`src/rtl/rf_arb_pkg.sv`:
```
// rtl/rf_arb_pkg.sv - shared types and constants for register-file writeback arbitration
package rf_arb_pkg;

  localparam int RF_ADDR_W = 5;
  localparam int RF_DATA_W = 32;

  typedef struct packed {
    logic [RF_ADDR_W-1:0] addr;
    logic [RF_DATA_W-1:0] data;
  } wb_req_t;

  typedef enum logic [1:0] {
    SRC_ALU = 2'd0,
    SRC_LSU = 2'd1,
    SRC_CSR = 2'd2
  } wb_src_e;

  // True when two or more bits are set: clearing the lowest set bit leaves something behind.
  function automatic logic more_than_one(input logic [31:0] v);
    return (v & (v - 32'd1)) != 32'd0;
  endfunction

endpackage

```
`src/rtl/rf_wb_arbiter_rr_pick.sv`:
```
// rtl/rf_wb_arbiter_rr_pick.sv - combinational round-robin pick starting at a priority pointer
module rr_pick #(
  parameter int N     = 3,
  parameter int PTR_W = 2
) (
  input  logic [N-1:0]     req_i,
  input  logic [PTR_W-1:0] ptr_i,
  output logic [N-1:0]     gnt_o,
  output logic [PTR_W-1:0] idx_o,
  output logic             valid_o
);

  int               w_start;
  int               w_pos;
  logic [PTR_W-1:0] w_sel;

  always_comb begin
    gnt_o   = '0;
    idx_o   = '0;
    valid_o = 1'b0;
    w_pos   = 0;
    w_sel   = '0;
    // Out-of-range pointers cannot occur, but fall back to index 0 so the scan stays in range.
    w_start = (int'(ptr_i) < N) ? int'(ptr_i) : 0;
    for (int k = 0; k < N; k++) begin
      w_pos = w_start + k;
      if (w_pos >= N) begin
        w_pos = w_pos - N;
      end
      w_sel = PTR_W'(w_pos);
      if (!valid_o && req_i[w_sel]) begin
        valid_o      = 1'b1;
        gnt_o[w_sel] = 1'b1;
        idx_o        = w_sel;
      end
    end
  end

endmodule

```
`src/rtl/rf_wb_arbiter.sv`:
```
// rtl/rf_wb_arbiter.sv - round-robin arbiter sharing the register-file write port
module rf_wb_arbiter
  import rf_arb_pkg::*;
#(
  parameter int NUM_REQ = 3,
  parameter int ADDR_W  = RF_ADDR_W,
  parameter int DATA_W  = RF_DATA_W
) (
  input  logic                      clk,
  input  logic                      rst_ni,
  input  logic                      stall_i,
  input  logic [NUM_REQ-1:0]        req_i,
  input  logic [NUM_REQ*ADDR_W-1:0] addr_i,
  input  logic [NUM_REQ*DATA_W-1:0] data_i,
  output logic [NUM_REQ-1:0]        gnt_o,
  output logic                      we_o,
  output logic [ADDR_W-1:0]         waddr_o,
  output logic [DATA_W-1:0]         wdata_o,
  output logic                      conflict_o
);

  localparam int PTR_W = (NUM_REQ > 1) ? $clog2(NUM_REQ) : 1;

  logic [PTR_W-1:0]  r_ptr;
  logic              r_we;
  logic [ADDR_W-1:0] r_waddr;
  logic [DATA_W-1:0] r_wdata;
  logic              r_conflict;

  logic [ADDR_W-1:0]  w_addr [NUM_REQ];
  logic [DATA_W-1:0]  w_data [NUM_REQ];
  logic [NUM_REQ-1:0] w_req_eff;
  logic [NUM_REQ-1:0] w_gnt;
  logic [PTR_W-1:0]   w_idx;
  logic               w_valid;
  logic [PTR_W-1:0]   w_ptr_nxt;
  logic               w_multi;
  logic [ADDR_W-1:0]  w_sel_addr;
  logic [DATA_W-1:0]  w_sel_data;

  for (genvar g = 0; g < NUM_REQ; g++) begin : g_unpack
    assign w_addr[g] = addr_i[g*ADDR_W +: ADDR_W];
    assign w_data[g] = data_i[g*DATA_W +: DATA_W];
  end

  // A stall masks every request, so no grant is issued and the pointer holds.
  assign w_req_eff = stall_i ? '0 : req_i;

  rr_pick #(
    .N     (NUM_REQ),
    .PTR_W (PTR_W)
  ) u_pick (
    .req_i   (w_req_eff),
    .ptr_i   (r_ptr),
    .gnt_o   (w_gnt),
    .idx_o   (w_idx),
    .valid_o (w_valid)
  );

  assign w_sel_addr = w_addr[w_idx];
  assign w_sel_data = w_data[w_idx];
  assign w_ptr_nxt  = (w_idx == PTR_W'(NUM_REQ - 1)) ? '0 : w_idx + PTR_W'(1);
  assign w_multi    = more_than_one(32'(req_i));

  always_ff @(posedge clk or negedge rst_ni) begin
    if (!rst_ni) begin
      r_ptr      <= '0;
      r_we       <= 1'b0;
      r_waddr    <= '0;
      r_wdata    <= '0;
      r_conflict <= 1'b0;
    end else if (w_valid) begin
      r_ptr      <= w_ptr_nxt;
      r_waddr    <= w_sel_addr;
      r_wdata    <= w_sel_data;
      // x0 is hardwired: the write is consumed but never reaches the register file.
      r_we       <= (w_sel_addr != '0);
      r_conflict <= w_multi;
    end else begin
      r_we       <= 1'b0;
      r_conflict <= 1'b0;
    end
  end

  assign gnt_o      = w_gnt;
  assign we_o       = r_we;
  assign waddr_o    = r_waddr;
  assign wdata_o    = r_wdata;
  assign conflict_o = r_conflict;

endmodule
```
`config.mk`:
```
export PLATFORM = asap7
export DESIGN_NAME = rf_wb_arbiter
export DESIGN_NICKNAME = d
export VERILOG_FILES = /design/src/rtl/rf_arb_pkg.sv /design/src/rtl/rf_wb_arbiter_rr_pick.sv /design/src/rtl/rf_wb_arbiter.sv
export SDC_FILE = /design/constraint.sdc
export NUM_CORES = 1
export LEC_CHECK = 0
export BUFFER_PORTS_ARGS = -buffer_cell BUFx3_ASAP7_75t_R
export CAP_MARGIN = 20
export CELL_PAD_IN_SITES_DETAIL_PLACEMENT = 0
export CELL_PAD_IN_SITES_GLOBAL_PLACEMENT = 1
export CORE_MARGIN = 2
export CORE_UTILIZATION = 39
export CORNER = TC
export CTS_BUF_LIST = BUFx4_ASAP7_75t_R BUFx8_ASAP7_75t_R
export DETAILED_ROUTE_END_ITERATION = 10
export PLACE_DENSITY = 0.95
export SLEW_MARGIN = 30
export SYNTH_ARGS = -nofsm -noshare
export SYNTH_HDL_FRONTEND = slang
export SYNTH_SLANG_ARGS = --single-unit
```
`constraint.sdc`:
```
# times in ps, capacitances in fF
create_clock -name clk -period 660 [get_ports clk]
set_clock_uncertainty 20 [all_clocks]
set_input_delay 99 -clock clk [delete_from_list [all_inputs] [get_ports clk]]
set_output_delay 99 -clock clk [all_outputs]
set_load 5 [all_outputs]
```
==> run_results.csv, run 1 <==
group,metric,value,unit
critical_path,crit_required,541,ps
critical_path,worstPathArrival,423,ps
floorplanning,dieArea,210,sq um
logic_synthesis,synth-seq-area-share,0.362,
global_routing,grt_pass1_vias,3712,
critical_path,r2r-end,"we_o",
floorplanning,placementRows,38,
critical_path,cp_max_fo,38,
logic_synthesis,yosysUniqueCellTypes,25,
logic_synthesis,synth_cells,360,
drt,drt-total-wl,1.30,mm
critical_path,crit_top_cell,"BUFx3",
drt,vias_per_cell,6.34,
clocking,cts_sinks,41,
logic_synthesis,synth-seq-cells,41,
drt,wl_per_cell,2.11,microns
timing,fin_crit_sh,0.821,
clocking,cts_made_buffers,5,
timing,setup_tns,0,ps
logic_synthesis,yosysWarningCount,1,
drt,wl_m3,557,microns
run_status,status,"completed",
critical_path,crit_path_max_incr_delay,74,ps
logic_synthesis,synthesis.area,43.0,sq um
critical_path,slowest_stage,"DFFASRHQNx1",
placement,portBuffers,158,
drt,firstDrtPassIters,4,
placement,dpl_cell_area,58.8,sq um
final_layout,fin_nets,658,
clocking,clkLatencyLatePin,56,ps
global_routing,globalRouteOverflowTotal,0,
placement,place_congestion,0.542,
critical_path,ff2ff_setup_slack,150,ps
timing,setup_violations,0,
critical_path,crit_path_end_kind,"output pin",
floorplanning,ios,159,
clocking,cts_tree,"built",
final_layout,antennaDiodeCount,0,
clocking,cts.clk_slew.worst_paths,22,ps
final_layout,syn2layout_area_growth,39.3,%
timing,slew_headroom,0.559,
clocking,cts_setup_buffers,0,
critical_path,worstReg2RegStart,"r_ptr[0]",
clocking,ctsResizeCount,0,
hold_path,hp-class,"input port to asynchronous set/reset pin",
final_layout,drive_gt1_frac,0.487,
power_and_ir_drop,p_per_area,3990,mW/mm^2
timing,fmax,1850,MHz
logic_synthesis,avgSynthCellArea,0.119,sq um
floorplanning,die_x,14.5,microns
critical_path,crit_path_start_kind,"flop",
drt,route.m4.wl,152,microns
drt,num_vias,3908,
global_routing,grt_max_degree,50,
power_and_ir_drop,total_leakage_power,0.0483,uW
clocking,clockBufferDepth,2,
critical_path,worstSetupPathType,"flop to output pin",
floorplanning,coreArea,107,sq um
power_and_ir_drop,ir_drop,1.42,mV
drt,drt-m2-wl,413,microns
drt,drc,0,
global_routing,grtUsageTotal,0.0723,
clocking,htreeDepth,2,
drt,first_iter_violations,90,
timing,rsz0062_at_grt,"false",
global_routing,grt_first_pass_wirelength,1.93,mm
critical_path,worstPathCellList,"INVx1, BUFx3, OA22x2, AO21x1, BUFx3, INVx1, BUFx3",
timing,hold_viol,0,
clocking,cts_root_buf,"BUFx4",
clocking,holdBufCountCts,0,
timing,tightest_slew,141,ps
placement,hpwl,1.04,mm
floorplanning,fp.dieH,14.5,microns
timing,period_minus_slack,542,ps
critical_path,r2r_cells,10,
final_layout,fill_cells,635,
drt,ant_nets,0,
final_layout,fin_area,59.8,sq um
floorplanning,start_util,0.402,
timing,drv_slew,0,
run,cap_violations,0,
[routing by layer]
layer  vias to the layer above  GRT usage
M3                         310      0.132
M1                        1525          -
M4                         114     0.0331
M6                           0          0
M2                        1957      0.133
M5                           2     0.0608
M7                           -          0
[cell families after synthesis]
family	Yosys count	share of synthesized area
flops	41	0.362
fa+ha+maj	1	0.00305
other cells	1	0.00102
simple gates	88	0.180
compound gates	151	0.349
buf+inv	78	0.105
[where the power goes]
part	internal [uW]	switching, uW
sequential	73.7	8.93
combinational	58.7	60.4
clock	14.2	22.5
total	147	91.9
[registers in the layout, summed over array words and instances (netlist names)]
name        flops
conflict_o      1
we_o            1
waddr_o         5
r_ptr           2
wdata_o        32
[area by class of cell]
| cell class | instances | area, sq um | share of cell area |
|---|---|---|---|
| Inverter | 46 | 2.06 | 0.0344 |
| Multi-Input combinational cell | 240 | 22.8 | 0.382 |
| Timing Repair Buffer | 166 | 14.8 | 0.248 |
| Sequential cell | 41 | 15.5 | 0.260 |
| Tap cell | 76 | 2.22 | 0.0370 |
| Clock buffer | 5 | 0.510 | 0.00853 |
| Clock inverter | 1 | 0.0583 | 0.000975 |
| Tie cell | 41 | 1.79 | 0.0300 |
[cells in the mapped netlist]
library cell | number | area [sq um]
AND2x2 | 39 | 3.41
AND3x1 | 2 | 0.175
AO211x2 | 1 | 0.233
AO21x1 | 102 | 8.92
AO221x1 | 3 | 0.437
AO222x2 | 1 | 0.175
AOI21x1 | 1 | 0.117
BUFx2 | 27 | 1.97
BUFx3 | 4 | 0.350
BUFx6f | 1 | 0.146
DFFASRHQNx1 | 41 | 15.5
INVx1 | 43 | 1.88
INVx2 | 3 | 0.175
MAJx2 | 1 | 0.131
NAND2x1 | 1 | 0.0875
NOR2x1 | 37 | 3.24
OA211x2 | 36 | 4.20
OA21x2 | 2 | 0.204
OA22x2 | 1 | 0.146
OA31x2 | 1 | 0.219
OAI21x1 | 3 | 0.350
OR2x2 | 6 | 0.525
OR3x1 | 2 | 0.175
OR4x1 | 1 | 0.102
TIEHIx1 | 1 | 0.0437
[placed cells by master (no fill, tap or decap)]
master	instances
BUFx3	164
AO21x1	102
INVx1	43
DFFASRHQNx1	41
TIEHIx1	41
AND2x2	39
NOR2x1	37
OA211x2	36
OR2x2	6
BUFx4	5
INVx2	4
OAI21x1	3
AO221x1	3
OR3x1	2
AND3x1	2
OA21x2	2
OA22x2	1
NAND2x1	1
AOI21x1	1
OR4x1	1
MAJx2	1
AO211x2	1
AO222x2	1
OA31x2	1
BUFx10	1
BUFx12f	1
[critical path, delay by kind of cell (launching register included)]
family                 cells  cell delay, ps
AO/OA/AOI/OAI              2              59
buffers and inverters      5             228
flip-flops                 1              74
[worst max-delay path by stage]
stage	endpoint	start	depth (start not counted)	slack, ps
finish	gnt_o[2]	r_ptr[0]	7	118
global route	gnt_o[2]	r_ptr[0]	7	92
CTS	gnt_o[2]	r_ptr[0]	7	111
detailed placement	we_o	r_ptr[0]	10	146
global placement	we_o	r_ptr[0]	10	157
floorplan	gnt_o[0]	r_ptr[0]	6	288
[per-stage QoR]
step	cells	setup slack (ps)	hold WS [ps]	utilization	power [uW]
2_1_floorplan	400	288	39.9	-	163
3_3_place_gp	608	157	41.6	0.550	202
3_5_place_dp	608	146	44.0	0.550	203
4_1_cts	614	111	36.7	0.555	240
5_1_grt	616	92.3	32.2	0.560	248
6_report	616	118	29.1	0.560	238
No activity file was read; power rests on OpenSTA's default activity.
==> inputs of run 2 (changes only) <==
- CORE_UTILIZATION: 39 -> 33
- PLACE_DENSITY: 0.95 -> 0.87
- clock period: 660 -> 460 ps (I/O delays scaled with it)
==> run 2 against run 1 <==
Largest power group unchanged. Cell count up 1.1%. Register-to-register slack lost 70 ps. Power grew 48%. Worst setup slack worse by 100 ps. Utilization shrank 8.1 points. Clock power rose by 72%. Wire length is 2.9% higher. Critical path depth shrank 1.
==> run_results.csv, run 2 (same netlist as run 1, synthesis figures left out) <==
group,metric,value,unit
timing,period_minus_slack,442,ps
clocking,cts_setup_buffers,0,
timing,fmax,2260,MHz
clocking,cts_made_buffers,5,
power_and_ir_drop,ir_drop,1.47,mV
placement,dpl_cell_area,59.3,sq um
timing,drv_slew,0,
hold_path,hp-class,"input port to asynchronous set/reset pin",
timing,slew_headroom,0.504,
final_layout,fin_nets,658,
power_and_ir_drop,p_int,220,uW
critical_path,ff2ff_setup_slack,80,ps
drt,first_iter_violations,75,
final_layout,antennaDiodeCount,0,
critical_path,crit_path_end_kind,"output pin",
clocking,clockBufferDepth,2,
clocking,cts.clk_slew.worst_paths,25,ps
final_layout,final_core_util,0.478,
drt,drt-m2-wl,459,microns
floorplanning,placementRows,41,
final_layout,largest_reg_flops,32,
power_and_ir_drop,power_frac_clock,0.180,
placement,portBuffers,158,
final_layout,final_cell_mix,"BUFx3, AO21x1, INVx1, DFFASRHQNx1, TIEHIx1",
final_layout,syn2layout_area_growth,39.8,%
floorplanning,dieArea,237,sq um
critical_path,crit_path_start_kind,"flop",
final_layout,fill_cells,735,
drt,wl_per_cell,2.15,microns
power_and_ir_drop,comb_power_share,0.484,
placement,post-place-ws,91.1,ps
power_and_ir_drop,power_switching,132,uW
final_layout,fin_area,60.1,sq um
timing,setup_slack,17.6,ps
drt,firstDrtPassIters,3,
power_and_ir_drop,p_per_area,5870,mW/mm^2
global_routing,grt_pass1_vias,3820,
critical_path,worstSetupPathType,"flop to output pin",
timing,hold_viol,0,
timing,setup_violations,0,
clocking,cts_root_buf,"BUFx4",
global_routing,grt_max_degree,78,
critical_path,worstReg2RegStart,"r_ptr[0]",
power_and_ir_drop,swShare,0.375,
drt,num_vias,3948,
power_and_ir_drop,p_seq_frac,0.337,
drt,route.m4.wl,169,microns
floorplanning,ios,159,
clocking,holdBufCountCts,0,
global_routing,grt_first_pass_wirelength,2.02,mm
timing,tightest_slew,159,ps
clocking,cts_sinks,41,
critical_path,crit_required,371,ps
floorplanning,fp.dieH,15.4,microns
clocking,clkLatencyLatePin,57,ps
run,cap_violations,0,
critical_path,r2r-end,"we_o",
floorplanning,start_util,0.342,
run_status,status,"completed",
placement,hpwl,1.06,mm
power_and_ir_drop,total_leakage_power,0.0485,uW
global_routing,grtUsageTotal,0.0659,
critical_path,critPathTopFamily,"buffers and inverters",
drt,vias_per_cell,6.34,
critical_path,slowest_stage,"DFFASRHQNx1",
floorplanning,coreArea,126,sq um
critical_path,cp.buffers_inverters,4,
placement,place_congestion,0.534,
drt,drc,0,
critical_path,cp_max_fo,23,
floorplanning,die_x,15.4,microns
critical_path,worstPathCellList,"INVx1, OA22x2, AO21x1, INVx1, BUFx6f, BUFx3",
clocking,cts_tree,"built",
critical_path,crit_top_cell,"INVx1",
clocking,ctsResizeCount,0,
global_routing,globalRouteOverflowTotal,0,
drt,ant_nets,0,
critical_path,r2r_cells,8,
timing,fin_crit_sh,0.962,
timing,setup_tns,0,ps
drt,drt-total-wl,1.34,mm
critical_path,crit_path_max_incr_delay,74,ps
clocking,htreeDepth,2,
drt,wl_m3,569,microns
timing,rsz0062_at_grt,"false",
final_layout,final_common_cell,"BUFx3",
critical_path,worstPathArrival,353,ps
final_layout,drive_gt1_frac,0.488,
-- run 2: power by group through the flow --
stage | clock network (uW) | logic (uW) | registers [uW]
2_1_floorplan | 0 | 115 | 120
3_3_place_gp | 0 | 171 | 121
3_5_place_dp | 0 | 172 | 121
4_1_cts | 64.9 | 172 | 119
5_1_grt | 68.4 | 178 | 120
6_report | 63.3 | 170 | 119
-- run 2: metrics by stage --
step | hold slack [ps] | cells | total power (uW)
CTS | 7.84 | 623 | 356
global route | 4.25 | 623 | 367
finish | 4.62 | 623 | 352
detailed placement | 43.6 | 616 | 293
floorplan | 27.8 | 400 | 235
global placement | 41.5 | 616 | 292
-- run 2: cell type report --
type	instances	area (sq um)	share of cell area
sequential	41	15.5	0.259
multi-input combinational	240	22.8	0.380
clock buffer	7	0.787	0.0131
timing repair buffer	166	14.6	0.244
inverter	46	2.06	0.0342
tie	41	1.79	0.0299
tap	82	2.39	0.0398
-- run 2: worst max path at each step --
| stage | to | start | slack [ps] | depth (start not counted) |
|---|---|---|---|---|
| 2_1_floorplan | gnt_o[0] | r_ptr[0] | 118 | 6 |
| 3_3_place_gp | gnt_o[2] | req_i[1] | 96 | 6 |
| 3_5_place_dp | gnt_o[2] | r_ptr[1] | 91 | 6 |
| 4_1_cts | gnt_o[2] | r_ptr[0] | 25 | 6 |
| 5_1_grt | gnt_o[2] | r_ptr[1] | 4 | 6 |
| 6_report | gnt_o[2] | r_ptr[0] | 18 | 6 |
-- run 2: per-layer routing --
metal,vias up,global-route usage,part of all wire
M1,1526,-,-
M2,2044,0.125,0.34
M3,280,0.119,0.43
M4,98,0.0416,0.13
M5,0,0.0426,0.10
M6,0,0,0
M7,-,0,0
